File: src/rtl/controlador_dma_disco_pkg.sv
// controlador_dma_disco_pkg: shared states, direction codes and default sizes for the disk DMA engine
package controlador_dma_disco_pkg;
  typedef enum logic [2:0] {IDLE, RD, WR, DONE, ERR} state_t;
  localparam logic DIR_DISK2MEM = 1'b0;
  localparam logic DIR_MEM2DISK = 1'b1;
  localparam int DEF_DISK_SIZE = 100;
  localparam int DEF_MEM_SIZE = 256;
  localparam int DEF_LEN_W = 16;
endpackage

File: src/rtl/controlador_dma_disco.sv
// controlador_dma_disco: block copy engine between the word-addressed disk and main memory, 2 cycles per word
module controlador_dma_disco
  import controlador_dma_disco_pkg::*;
#(
  parameter int DISK_SIZE = DEF_DISK_SIZE,
  parameter int MEM_SIZE = DEF_MEM_SIZE,
  parameter int LEN_W = DEF_LEN_W
) (
  input  logic             clk,
  input  logic             rst_n,
  input  logic             start,
  input  logic             dir,
  input  logic [31:0]      disk_base,
  input  logic [31:0]      mem_base,
  input  logic [LEN_W-1:0] length,
  output logic [31:0]      disk_addr,
  output logic             disk_we,
  output logic [31:0]      disk_wdata,
  input  logic [31:0]      disk_rdata,
  output logic [31:0]      mem_addr,
  output logic             mem_we,
  output logic [31:0]      mem_wdata,
  input  logic [31:0]      mem_rdata,
  output logic             busy,
  output logic             done,
  output logic             error
);
  state_t state, state_n;
  logic dir_q, dir_n, dwe_n, mwe_n, busy_n, done_n, err_n, oor, last;
  logic [31:0] db_q, db_n, mb_q, mb_n, buf_q, buf_n, src, da_n, ma_n, dwd_n, mwd_n;
  logic [LEN_W-1:0] len_q, len_n, idx, idx_n, idx_inc;
  logic [32:0] disk_end, mem_end;
  // range check in 33 bits so a base near 2^32 cannot wrap into the valid window
  assign disk_end = {1'b0, disk_base} + 33'(length);
  assign mem_end = {1'b0, mem_base} + 33'(length);
  assign oor = (disk_end > 33'(DISK_SIZE)) || (mem_end > 33'(MEM_SIZE));
  assign src = (dir_q == DIR_MEM2DISK) ? mem_rdata : disk_rdata;
  assign idx_inc = idx + LEN_W'(1);
  assign last = idx == len_q - LEN_W'(1);
  // outputs are registered: the comb block computes the values they take in the next state
  always_comb begin
    state_n = state;
    dir_n = dir_q;
    db_n = db_q;
    mb_n = mb_q;
    len_n = len_q;
    idx_n = idx;
    buf_n = buf_q;
    da_n = disk_addr;
    ma_n = mem_addr;
    dwd_n = disk_wdata;
    mwd_n = mem_wdata;
    dwe_n = 1'b0;
    mwe_n = 1'b0;
    busy_n = busy;
    done_n = 1'b0;
    err_n = 1'b0;
    case (state)
      IDLE: if (start) begin
        dir_n = dir;
        db_n = disk_base;
        mb_n = mem_base;
        len_n = length;
        idx_n = '0;
        state_n = (length == '0) ? DONE : oor ? ERR : RD;
        done_n = state_n == DONE;
        err_n = state_n == ERR;
        busy_n = state_n == RD;
        da_n = busy_n ? disk_base : disk_addr;
        ma_n = busy_n ? mem_base : mem_addr;
      end
      RD: begin
        state_n = WR;
        buf_n = src;
        dwe_n = dir_q == DIR_MEM2DISK;
        mwe_n = dir_q == DIR_DISK2MEM;
        dwd_n = dwe_n ? src : disk_wdata;
        mwd_n = mwe_n ? src : mem_wdata;
      end
      WR: begin
        state_n = last ? DONE : RD;
        done_n = last;
        busy_n = !last;
        idx_n = last ? idx : idx_inc;
        da_n = last ? disk_addr : db_q + 32'(idx_inc);
        ma_n = last ? mem_addr : mb_q + 32'(idx_inc);
      end
      default: state_n = IDLE;
    endcase
  end
  always_ff @(posedge clk or negedge rst_n) begin
    if (!rst_n) begin
      state <= IDLE;
      dir_q <= 1'b0;
      db_q <= '0;
      mb_q <= '0;
      len_q <= '0;
      idx <= '0;
      buf_q <= '0;
      disk_addr <= '0;
      mem_addr <= '0;
      disk_wdata <= '0;
      mem_wdata <= '0;
      disk_we <= 1'b0;
      mem_we <= 1'b0;
      busy <= 1'b0;
      done <= 1'b0;
      error <= 1'b0;
    end else begin
      state <= state_n;
      dir_q <= dir_n;
      db_q <= db_n;
      mb_q <= mb_n;
      len_q <= len_n;
      idx <= idx_n;
      buf_q <= buf_n;
      disk_addr <= da_n;
      mem_addr <= ma_n;
      disk_wdata <= dwd_n;
      mem_wdata <= mwd_n;
      disk_we <= dwe_n;
      mem_we <= mwe_n;
      busy <= busy_n;
      done <= done_n;
      error <= err_n;
    end
  end
endmodule

File: config.mk
export PLATFORM = asap7
export DESIGN_NAME = controlador_dma_disco
export DESIGN_NICKNAME = d
export VERILOG_FILES = /design/src/rtl/controlador_dma_disco_pkg.sv /design/src/rtl/controlador_dma_disco.sv
export SDC_FILE = /design/constraint.sdc
export NUM_CORES = 1
export LEC_CHECK = 0
export BUFFER_PORTS_ARGS = -buffer_cell BUFx4_ASAP7_75t_R
export CORE_UTILIZATION = 35
export CORNER = BC
export DETAILED_ROUTE_END_ITERATION = 7
export GPL_ROUTABILITY_DRIVEN = 0
export PLACE_DENSITY = 0.59
export SYNTH_ARGS = -nofsm -noshare
export SYNTH_HDL_FRONTEND = slang
export SYNTH_SLANG_ARGS = --single-unit
File: constraint.sdc
# times in ps, capacitances in fF
create_clock -name clk -period 566 [get_ports clk]
set_clock_uncertainty 15 [all_clocks]
set_input_delay 84.9 -clock clk [delete_from_list [all_inputs] [get_ports clk]]
set_output_delay 84.9 -clock clk [all_outputs]
set_load 2 [all_outputs]
* Yosys cells after proc, flatten, opt, wreduce, memory -nomap -nowiden
Cells that the tools add are included.
** Storage, ports and cells
- Register bits after elaboration :: 233
- Bits of input ports :: 148
- Output and inout port bits :: 133
- Word-level logic and storage cells :: 69
** Cells by class
- Add/subtract/negate cells :: 6
- $lt $le $gt $ge :: 2
- Eq/ne operators :: 9
- Muxes and demuxes :: 25
- Bitwise gates (word level) :: 1
- Reduce and logical (&&, ||, !) cells :: 11
** Operator list (number)
- $mux 32 :: 7
- $pmux 32 s2 :: 2
- $add 32x16->33 :: 2
- $add 32x16->32 :: 2
- $gt 33x7->1 const B :: 1
- $gt 33x9->1 const B :: 1
- $mux 16 :: 2
- $pmux 16 s2 :: 1
- $add 16x1->16 const B :: 1
- $eq 16x16->1 :: 1
- $logic_not 16->1 :: 1
- $sub 16x1->16 const B :: 1
- $mux 3 :: 3
- $pmux 3 s3 :: 1
- $reduce_and 2->1 :: 4
- $eq 3x1->1 const B :: 2
- $eq 3x2->1 const B :: 2
- $mux 1 :: 6
- $ne 2x2->1 const B :: 3
- $pmux 1 s2 :: 2
- $reduce_and 4->1 :: 1
- $eq 3x3->1 const B :: 1
- $logic_not 3->1 :: 1
- $reduce_and 3->1 :: 1
- other kinds (5) :: 5

* Logic depth before layout (Yosys ltp)
Gate-level depths: netlist (run 1).
- Depth in word-level cells :: 9
- Gate-level depth with buffers :: 17
- Mapped depth without buffers :: 15

* Worst setup path after synthesis (run 1)
No wires, ideal clock.
- Kind :: input-to-reg
- From :: input length[1]
- To :: register disk_addr[23]
- Arrival time :: 442.8 ps
- Required time :: 535.7 ps
- Slack :: 92.9 ps
- Stages on the path :: 16
- Cell sequence :: BUFx2 AND3x1 OA222x2 AO21x1 AO21x1 BUFx2 XNOR2x2 OA33x2 AND5x1 AND5x1 AND4x1 AND4x1 AOI21x1 BUFx2 BUFx2 OAI21x1
** On the way
- Longest elaborated chain between the ends :: 8
** RTL lines
- from (decl) :: line controlador_dma_disco.sv:15 : input logic [LEN_W-1:0] length,
- $add 32x16->33, on equally long branches :: line controlador_dma_disco.sv:34, controlador_dma_disco.sv:35
- $gt 33x7->1 / $gt 33x9->1 (equally long branches) :: line controlador_dma_disco.sv:36 : assign oor = (disk_end > 33'(DISK_SIZE)) || (mem_end > 33'(MEM_SIZE));
- $logic_or 1x1->1 :: line controlador_dma_disco.sv:36
- $mux 3 :: line controlador_dma_disco.sv:65 : state_n = (length == '0) ? DONE : oor ? ERR : RD;
- $mux 3 * :: line controlador_dma_disco.sv:65
- $eq 3x1->1 * :: line controlador_dma_disco.sv:68 : busy_n = state_n == RD;
- $ne 2x2->1 (no line) *
- $reduce_and 4->1 (no line) *
- to (signal assigned) :: line controlador_dma_disco.sv:117 : disk_addr <= da_n;
- to (decl) :: line controlador_dma_disco.sv:16 : output logic [31:0] disk_addr,
Mark *: on every way between the ends. The rest lies on a longest branch, timed or not.
A chain may end at the register's enable or synchronous reset.

* Worst setup path in the final report (run 1)
- From :: register len_q[1]
- To :: register mem_addr[19]
** On the way
- Longest elaborated chain between the ends :: 4
** RTL lines
- from (decl) :: line controlador_dma_disco.sv:31 : logic [LEN_W-1:0] len_q, len_n, idx, idx_n, idx_inc;
- from (signal assigned) :: line controlador_dma_disco.sv:114 : len_q <= len_n;
- $sub 16x1->16 :: line controlador_dma_disco.sv:39 : assign last = idx == len_q - LEN_W'(1);
- $eq 16x16->1 :: line controlador_dma_disco.sv:39
- $ne 2x2->1 (no line)
- $reduce_and 4->1 (no line)
- to (signal assigned) :: line controlador_dma_disco.sv:118 : mem_addr <= ma_n;
- to (decl) :: line controlador_dma_disco.sv:20 : output logic [31:0] mem_addr,
Every way passes these cells.

==> results of run 1 <==
-- logic make-up (layout without fill, tap and decap cells) --
logic type / count (synthesis) / count (layout) / share of synthesized area [%]
flip-flops: 233 / 233 / 35.1
XOR/XNOR: 161 / 161 / 10.3
other: 1 / 233 / 0.0174
AND/OR/NAND/NOR: 572 / 572 / 20.8
buffers and inverters: 318 / 517 / 7.07
adder cells (fa/ha/maj): 29 / 29 / 1.63
AO/OA/AOI/OAI: 562 / 562 / 25.1
-- cells in the mapped netlist (33+ instances only) --
cell / n
NAND2x1: 61
OR3x1: 52
AND2x2: 102
AND3x1: 53
AND4x1: 33
OR2x2: 43
INVx1: 193
NOR2x1: 172
OA21x2: 87
BUFx2: 118
AO221x1: 67
XOR2x2: 77
OAI21x1: 55
DFFASRHQNx1: 233
AO21x1: 251
XNOR2x2: 82
-- cell type report --
class	instances	area, µm²	area share, %
Multi-Input combinational cell	1324	145	49.1
Sequential cell	233	88.3	29.8
Timing Repair Buffer	298	30.6	10.3
Tie cell	233	10.2	3.44
Inverter	193	8.44	2.85
Tap cell	246	7.17	2.42
Clock buffer	19	5.12	1.73
Clock inverter	7	1.15	0.388
-- worst max-delay path, cell delays in order, from the launching register on --
cell and delay (ps):
DFFASRHQNx1 57, AND4x1 36, AND3x1 30, AND5x1 42, XNOR2x2 29, OA21x2 17, OAI21x1 9, AO21x1 14
AND5x1 43, OR2x2 41, NOR2x1 24, BUFx3 32, AO221x1 41, OA31x2 20
-- power breakdown --
part	internal [W]	switching, W
Combinational	0.000215	0.000193
Sequential	0.000450	0.0000466
Clock	0.000264	0.000250
-- stage by stage --
stage	util [%]	hold WS (ps)	power, W
finish	41.9	13.4	0.00142
global route	41.9	14.6	0.00146
CTS	41.9	15.0	0.00142
detailed placement	41.0	24.2	0.000913
global placement	41.0	23.6	0.000911
floorplan	-	22.2	0.000822
-- per-layer routing --
layer,vias up,global-route usage (%)
M7,-,0
M6,2,0
M5,2,1.63
M4,116,2.56
M3,1504,17.3
M2,10700,25.5
M1,7029,-
-- sequential cells by signal, indices dropped and copies added (netlist names), 3 cells and up --
register	count
disk_wdata	32
idx	16
disk_addr	32
db_q	32
len_q	16
mb_q	32
mem_wdata	32
mem_addr	32
state	3
-- worst max path at each step --
stage | end | slack (ps) | cells past startpoint
2_1_floorplan | disk_addr[23]$_DFFE_PN0P_ | 93 | 16
3_3_place_gp | disk_addr[6]$_DFFE_PN0P_ | 67 | 14
3_5_place_dp | mem_addr[4]$_DFFE_PN0P_ | 63 | 14
4_1_cts | mem_addr[31]$_DFFE_PN0P_ | 76 | 12
5_1_grt | mem_addr[19]$_DFFE_PN0P_ | 48 | 13
6_report | mem_addr[19]$_DFFE_PN0P_ | 58 | 13
==> qor.yml, run 1 <==
status: "finished, final reports clean"
worst-r2r-setup-slack_ps: 58
synth_area_um2: 251
grt_max_degree: 116
dpl.cell_count: 2527
wl_m2_mm: 2.76
yosysTopAreaCell: "DFFASRHQNx1"
start_util_pct: 35.6
portBuffers: 280
ir_worst_vdd_v: 0.00345
die_w_um: 28.8
critical_path.startpoint: "len_q[1]$_DFFE_PN0P_"
critPathCaptureType: "flop"
synth_top_area_share_pct: 35.1
syn_inst: 1876
cts.sinks: 233
n_antenna_cell: 0
synth.area.top_cells: "DFFASRHQNx1 35%, AO21x1 8.7%, NOR2x1 6.0%"
num-fill-cells: 3506
yosysSeqAreaShare_pct: 35.1
dp_hpwl_mm: 5.29
setup_viol: 0
wl_mm: 6.82
io_pins: 281
r2r-end: "mem_addr[19]$_DFFE_PN0P_"
cp.arrival_ps: 553
hold_buffers: 0
cp_max_fo: 59
cp.required_ps: 611
max_clock_freq_mhz: 1970
placeableCoreArea_um2: 707
postRouteAntennaNets: 0
rows: 98
fin_area_um2: 296
drive_gt1_share_pct: 34.7
r2r_start: "len_q[1]$_DFFE_PN0P_"
tightest_slew_ps: 238
final_nets: 2451
cap_violations: 0
ys_types: 42
final_cell_mix: "279 x BUFx4, 251 x AO21x1, 233 x DFFASRHQNx1, 233 x TIEHIx1, 193 x INVx1"
layout_commonest_cell: "BUFx4"
num_vias: 19300
place_area_um2: 290
grt_pass1_wl_mm: 10.0
ys_ff_latch: 233
dieArea_um2: 830
leakagePower_nw: 176
power.density_nw_per_um2: 4780
insertion_delay_ps: 68
max_slew_margin_pct: 25.6
worst-r2r-cell-count: 13
via_per_inst: 7.58
post-place-ws_ps: 62.9
worstHoldPathType: "input pin to async pin"
fin_crit_ps: 508
grt_pass1_vias: 16700
final_cell_count_no_fill: 2553
grt-ovfl-total: 0
die_y_um: 28.8
rsz0062_at_grt: "false"
drcViolationCount: 0
ys_warn_count: 1
finalCritPeriodShare_pct: 89.7
hold_viol_final: 0
grt_usage_pct: 9.56
clk_path_buf_depth: 3
drt_iter0_markers: 612
clk_pin_slew_worst_paths_ps: 14
path_class: "flop to flop"
async_reset_ff_share_pct: 100
wl_per_cell_um: 2.67
numCtsBuffers: 16
route.m4.wl_um: 923
cts_htree_levels: 1
cts_setup_buffers: 0
root_buffer: "BUFx8"
start_kind: "flop"
area_delta_synth_final_pct: 17.9
fin_setup_tns_ps: 0
fin_ws_ps: 58.4
synthFlopType: "DFFASRHQNx1"
cts_tree: "done"
maxSlewViolCount: 0
postCtsResizedCells: 0
wl_m3_mm: 2.99
dr.pass1.iters: 7
syn_avg_cell_area_um2: 0.134
Note: power is estimated with default switching activity, not from simulation.
==> run 2: changes to the inputs <==
--- a/config.mk
+++ b/config.mk
@@ -12,2 +12,3 @@
 export GPL_ROUTABILITY_DRIVEN = 0
+export MAX_ROUTING_LAYER = M5
 export PLACE_DENSITY = 0.59
==> constraint.sdc (replaced) <==
# times in ps, capacitances in fF
create_clock -name clk -period 530 [get_ports clk]
set_clock_uncertainty 15 [all_clocks]
set_input_delay 26.5 -clock clk [delete_from_list [all_inputs] [get_ports clk]]
set_output_delay 26.5 -clock clk [all_outputs]
set_load 2 [all_outputs]
==> run 2 against run 1 <==
Against the previous run:
- wire length rose by 9.6%
- maximum frequency rose by 2.6%
- non-clock buffer count rose by 516
- clock-buffer cell count fell by 2
- clock power barely moved
==> qor.yml, run 2 (synthesis gave the netlist of run 1 again) <==
start_util_pct: 35.6  # unchanged
grt-ovfl-total: 0  # unchanged
maxSlewViolCount: 0  # unchanged
power.density_nw_per_um2: 4730  # was 4780 nW/µm²
io_pins: 281  # unchanged
rsz0062_at_grt: "false"  # unchanged
path_delay_family: "simple AND/OR/NAND/NOR gates"  # unchanged
status: "finished, final reports clean"  # unchanged
drcViolationCount: 0  # unchanged
cts.sinks: 233  # unchanged
cts_tree: "done"  # unchanged
finalCritPeriodShare_pct: 93.4  # was 89.7%
wl_m2_mm: 3.00  # was 2.76 mm
die_w_um: 28.8  # unchanged
final_cell_count_no_fill: 3066  # was 2553
dr.pass1.iters: 5  # was 7
postRouteAntennaNets: 0  # unchanged
timing.critical_path.buf_inv: 1  # unchanged
seqPwrFrac_pct: 33.7  # was 35.0%
regArea_um2: 88.3  # unchanged
grt_pass1_wl_mm: 11.1  # was 10.0 mm
wl_mm: 7.47  # was 6.82 mm
start_kind: "flop"  # unchanged
grt_max_degree: 110  # was 116
insertion_delay_ps: 66  # was 68 ps
cts_htree_levels: 1  # unchanged
layout_commonest_cell: "BUFx2"  # was BUFx4
via_per_inst: 7.20  # was 7.58
utilization_pct: 47.1  # was 41.9%
route.m4.wl_um: 956  # was 923 µm
worst_path_max_delay_cell: "DFFASRHQNx1"  # unchanged
crit_path_max_incr_delay_ps: 56  # was 57 ps
grt_usage_pct: 13.6  # was 9.56%
cp_common_cell: "AND5x1"  # unchanged
drive_gt1_share_pct: 46.6  # was 34.7%
wl_m3_mm: 3.39  # was 2.99 mm
internal_power_w: 0.00104  # was 0.000929 W
rows: 98  # unchanged
max_clock_freq_mhz: 2020  # was 1970 MHz
cp_max_fo: 65  # was 59
dieArea_um2: 830  # unchanged
portBuffers: 280  # unchanged
postCtsResizedCells: 0  # unchanged
dp_hpwl_mm: 5.29  # about the same
p_sw_w: 0.000540  # was 0.000489 W
die_y_um: 28.8  # unchanged
critPathCaptureType: "flop"  # unchanged
worstHoldPathType: "input pin to flop"  # was input pin to async pin
num_vias: 22100  # was 19300
cap_violations: 0  # unchanged
num-fill-cells: 3500  # was 3506
cp_cell_sequence: "AND4x1 -> AND3x1 -> AND5x1 -> XNOR2x2 -> OA21x2 -> OAI21x1 -> AO21x1 -> AND5x1 -> OR2x2 -> NOR2x1 -> AOI21x1 -> BUFx6f -> AO32x2"  # was AND4x1 -> AND3x1 -> AND5x1 -> XNOR2x2 -> OA21x2 -> OAI21x1 -> AO21x1 -> AND5x1 -> OR2x2 -> NOR2x1 -> BUFx3 -> AO221x1 -> OA31x2
switching_share_pct: 34.2  # was 34.5%
combPwrFrac_pct: 33.9  # was 28.8%
setup_viol: 0  # unchanged
dpl.cell_count: 2529  # was 2527
path_class: "flop to flop"  # unchanged
wl_per_cell_um: 2.44  # was 2.67 µm
cts_setup_buffers: 0  # unchanged
multiInputGateArea_um2: 145  # unchanged
leakagePower_nw: 199  # was 176 nW
post-place-ws_ps: 67.9  # was 62.9 ps
finalPower_w: 0.00158  # was 0.00142 W
numCtsBuffers: 15  # was 16
n_antenna_cell: 0  # unchanged
clk_path_buf_depth: 3  # unchanged
drt_iter0_markers: 573  # was 612
ir_worst_vdd_v: 0.00368  # was 0.00345 V
tightest_slew_ps: 245  # was 238 ps
clk_pin_slew_worst_paths_ps: 14  # about the same
fin_setup_tns_ps: 0  # unchanged
fin_ws_ps: 35.2  # was 58.4 ps
p_clk_share_pct: 32.5  # was 36.2%
max_slew_margin_pct: 23.5  # was 25.6%
root_buffer: "BUFx8"  # unchanged
final_cell_mix: "515 x BUFx2, 279 x BUFx4, 251 x AO21x1, 233 x DFFASRHQNx1, 233 x TIEHIx1"  # was 279 x BUFx4, 251 x AO21x1, 233 x DFFASRHQNx1, 233 x TIEHIx1, 193 x INVx1
cp.arrival_ps: 530  # was 553 ps
area_delta_synth_final_pct: 32.6  # was 17.9%
grt_pass1_vias: 19200  # was 16700
cp.required_ps: 565  # was 611 ps
hold_viol_final: 0  # unchanged
placeableCoreArea_um2: 707  # unchanged
final_nets: 2966  # was 2451
fin_crit_ps: 495  # was 508 ps
[run 2: changes by cell type in the layout (fill, tap and decap cells not counted), sizes merged]
cell	previous run	this run
BUF	317	831
CKINVDC	2	1
[run 2: per-stage QoR]
stage	hold WS (ps)	instance area [µm²]
3_5_place_dp	25.0	290
2_1_floorplan	-5.40	262
5_1_grt	0.468	333
6_report	2.77	333
3_3_place_gp	23.6	290
4_1_cts	-0.755	333
[run 2: power groups by stage]
stage               clock network, W  registers (W)  logic (W)
floorplan                          0       0.000528   0.000349
global placement                   0       0.000540   0.000433
detailed placement                 0       0.000540   0.000435
CTS                         0.000517       0.000531   0.000531
global route                0.000535       0.000533   0.000556
finish                      0.000512       0.000531   0.000534
[run 2: path summary, 6_finish.rpt]
check / from / endpoint / slack, ps / depth (start not counted)
min in group asynchronous: rst_n / mem_addr[2]$_DFFE_PN0P_ / 6 / 6
worst min-delay path: disk_base[13] / db_q[13]$_DFFE_PN0P_ / 3 / 5
worst max register to register: len_q[1]$_DFFE_PN0P_ / disk_addr[31]$_DFFE_PN0P_ / 35 / 13
max in group asynchronous: rst_n / mem_wdata[18]$_DFFE_PN0P_ / 409 / 6
worst min register to register: busy$_DFFE_PN0P_ / busy$_DFFE_PN0P_ / 24 / 1
worst max-delay path: len_q[1]$_DFFE_PN0P_ / disk_addr[31]$_DFFE_PN0P_ / 35 / 13
[run 2: final cells by class]
| cell class | count | share of cell area [%] |
|---|---|---|
| sequential | 233 | 26.5 |
| tie | 233 | 3.06 |
| tap | 246 | 2.15 |
| clock inverter | 6 | 0.245 |
| clock buffer | 17 | 1.40 |
| inverter | 193 | 2.53 |
| timing repair buffer | 814 | 20.5 |
| multi-input combinational | 1324 | 43.6 |
[run 2: tightest hold or removal path, cell delays in order]
cell,delay [ps]
BUFx2,10
BUFx4,19
BUFx2,14
AO21x1,14
BUFx2,12
[run 2: per-layer routing]
metal  up-vias  GRT usage (%)  part of all wire, %
M7           -              -                    0
M6           0              -                    0
M4         126           2.15                   13
M3        1683           19.7                   45
M1        8058              -                    -
M2       12200           28.0                   40
M5           0           1.30                  1.7
[run 2: timing repair]
item / CTS / global route
hold endpoints to repair: 248 / 3
setup endpoints to repair: 0 / 0
hold buffers: 511 / 3
==> run 3: changes to the inputs <==
BUFFER_PORTS_ARGS = not set   (was -buffer_cell BUFx4_ASAP7_75t_R)
DONT_BUFFER_PORTS = 1   (was not set)
PLACE_DENSITY = 0.55   (was 0.59)
==> run 3 against run 2 <==
Against the previous run:
- final area shrank 3.8%
- hold slack worse by 2.0 ps
- non-clock buffer count shrank 71
- combinational power fell by 4.9%
- clock-buffer cell count rose by 1
- maximum frequency is 1.4% higher
- die area unchanged
- setup slack gained 6.9 ps
- power is 0.76% lower
- sequential power about the same
- via count fell by 1.8%
- first-iteration DRC count shrank 17%
- critical path type unchanged
- largest cell class unchanged
==> qor.yml, run 3 (synthesis gave the netlist of run 1 again) <==
fin_crit_ps: 488  # was 495 ps
portBuffers: 0  # was 280
cp_common_cell: "OR5x1"  # was AND5x1
rsz0062_at_grt: "false"  # unchanged
path_class: "flop to flop"  # unchanged
maxSlewViolCount: 0  # unchanged
wl_m3_mm: 3.61  # was 3.39 mm
drive_gt1_share_pct: 45.2  # was 46.6%
cts_tree: "done"  # unchanged
grt_pass1_vias: 17900  # was 19200
io_pins: 281  # unchanged
max_clock_freq_mhz: 2050  # was 2020 MHz
die_y_um: 28.8  # unchanged
cap_violations: 0  # unchanged
grt_max_degree: 233  # was 110
dpl.cell_count: 2249  # was 2529
final_nets: 2895  # was 2966
numCtsBuffers: 15  # unchanged
postRouteAntennaNets: 0  # unchanged
die_w_um: 28.8  # unchanged
n_antenna_cell: 0  # unchanged
dieArea_um2: 830  # unchanged
route.m4.wl_um: 976  # was 956 µm
grt_pass1_wl_mm: 10.9  # was 11.1 mm
dr.pass1.iters: 6  # was 5
worstHoldPathType: "input pin to flop"  # unchanged
fin_setup_tns_ps: 0  # unchanged
start_util_pct: 35.6  # unchanged
critPathCaptureType: "flop"  # unchanged
tightest_slew_ps: 231  # was 245 ps
num-fill-cells: 3561  # was 3500
hold_viol_final: 0  # unchanged
hold_ws_ps: 0.800  # was 2.77 ps
cts_htree_levels: 1  # unchanged
via_per_inst: 7.23  # was 7.20
utilization_pct: 45.4  # was 47.1%
wl_m2_mm: 3.07  # was 3.00 mm
cp.arrival_ps: 523  # was 530 ps
status: "finished, final reports clean"  # unchanged
final_cell_count_no_fill: 2998  # was 3066
wl_per_cell_um: 2.60  # was 2.44 µm
worst_path_max_delay_cell: "DFFASRHQNx1"  # unchanged
cp_cell_sequence: "OR5x1 -> OR5x1 -> OR3x1 -> XNOR2x2 -> XNOR2x2 -> OA31x2 -> OA31x2 -> OR5x1 -> OR5x1 -> XOR2x2 -> AND2x2 -> OA21x2"  # was AND4x1 -> AND3x1 -> AND5x1 -> XNOR2x2 -> OA21x2 -> OAI21x1 -> AO21x1 -> AND5x1 -> OR2x2 -> NOR2x1 -> AOI21x1 -> BUFx6f -> AO32x2
grt_usage_pct: 13.5  # was 13.6%
layout_commonest_cell: "BUFx2"  # unchanged
start_kind: "flop"  # unchanged
clk_pin_slew_worst_paths_ps: 15  # was 14 ps
ir_worst_vdd_v: 0.00365  # was 0.00368 V
insertion_delay_ps: 67  # was 66 ps
setup_viol: 0  # unchanged
leakagePower_nw: 183  # was 199 nW
num_vias: 21700  # was 22100
root_buffer: "BUFx8"  # unchanged
dp_hpwl_mm: 5.20  # was 5.29 mm
grt-ovfl-total: 0  # unchanged
cts.sinks: 233  # unchanged
drcViolationCount: 0  # unchanged
max_slew_margin_pct: 27.8  # was 23.5%
placeableCoreArea_um2: 707  # unchanged
final_cell_mix: "722 x BUFx2, 251 x AO21x1, 233 x DFFASRHQNx1, 233 x TIEHIx1, 193 x INVx1"  # was 515 x BUFx2, 279 x BUFx4, 251 x AO21x1, 233 x DFFASRHQNx1, 233 x TIEHIx1
drt_iter0_markers: 474  # was 573
clk_path_buf_depth: 3  # unchanged
cp.required_ps: 565  # about the same
cp_max_fo: 11  # was 65
power.density_nw_per_um2: 4880  # was 4730 nW/µm²
crit_path_max_incr_delay_ps: 71  # was 56 ps
area_delta_synth_final_pct: 27.6  # was 32.6%
finalCritPeriodShare_pct: 92.1  # was 93.4%
wl_mm: 7.79  # was 7.47 mm
rows: 98  # unchanged
==> run 3: changes by cell type in the layout (fill, tap and decap cells not counted), moves of 2 or more <==
| cell | previous run | this run |
|---|---|---|
| BUFx6f | 8 | 3 |
| BUFx4 | 279 | 0 |
| BUFx3 | 12 | 17 |
| BUFx16f | 12 | 14 |
| BUFx2 | 515 | 722 |
==> run 3: area by class of cell <==
class / count / area (µm²) / area share (%)
well taps: 246 / 7.17 / 2.24
repair buffers: 743 / 55.2 / 17.2
clock inverters: 8 / 1.24 / 0.386
tie cells: 233 / 10.2 / 3.18
flip-flops and latches: 233 / 88.3 / 27.5
clock buffers: 18 / 4.75 / 1.48
multi-input cells: 1324 / 145 / 45.3
inverters: 193 / 8.44 / 2.63
==> run 3: critical path, delay by kind of cell, from the launching register on <==
kind / cells / cell delay [ps]
flops: 1 / 71
simple gates: 6 / 229
compound gates: 3 / 58
xor+xnor: 3 / 92
==> run 3: path summary, 6_finish.rpt <==
kind	startpoint	to	slack [ps]	depth (start not counted)
max	idx[0]$_DFFE_PN0P_	mem_addr[30]$_DFFE_PN0P_	42	12
min	mem_base[8]	mb_q[8]$_DFFE_PN0P_	0.8	5
max reg2reg	idx[0]$_DFFE_PN0P_	mem_addr[30]$_DFFE_PN0P_	42	12
min reg2reg	busy$_DFFE_PN0P_	busy$_DFFE_PN0P_	25	1
max in group asynchronous	rst_n	mem_wdata[20]$_DFFE_PN0P_	367	7
min in group asynchronous	rst_n	mem_addr[20]$_DFFE_PN0P_	11	6
==> run 3: metal layers <==
metal,track usage [%],vias up,share of wire (%)
M2,26.8,12100,39
M4,3.03,136,13
M6,-,0,0
M5,1.54,0,1.6
M3,19.4,1529,46
M7,-,-,0
M1,-,7919,-
==> run 3: what timing repair did <==
action,4_1_cts,5_1_grt
hold buffers,456,265
hold endpoints to repair,433,166
setup buffers,0,0
==> run 3: report_power, final <==
part           switching [W]  internal (W)  total (W)
Sequential         0.0000511      0.000480   0.000531
Clock               0.000264      0.000262   0.000526
Combinational       0.000216      0.000292   0.000508
==> run 3: stage by stage <==
stage                     area (µm²)  setup slack [ps]  power, W
final                            321              42.0   0.00157
after global routing             321              37.0   0.00161
after CTS                        301              46.5   0.00153
after detailed placement         262              51.4  0.000896
after global placement           262              54.5  0.000894
after floorplan                  262              89.9  0.000878
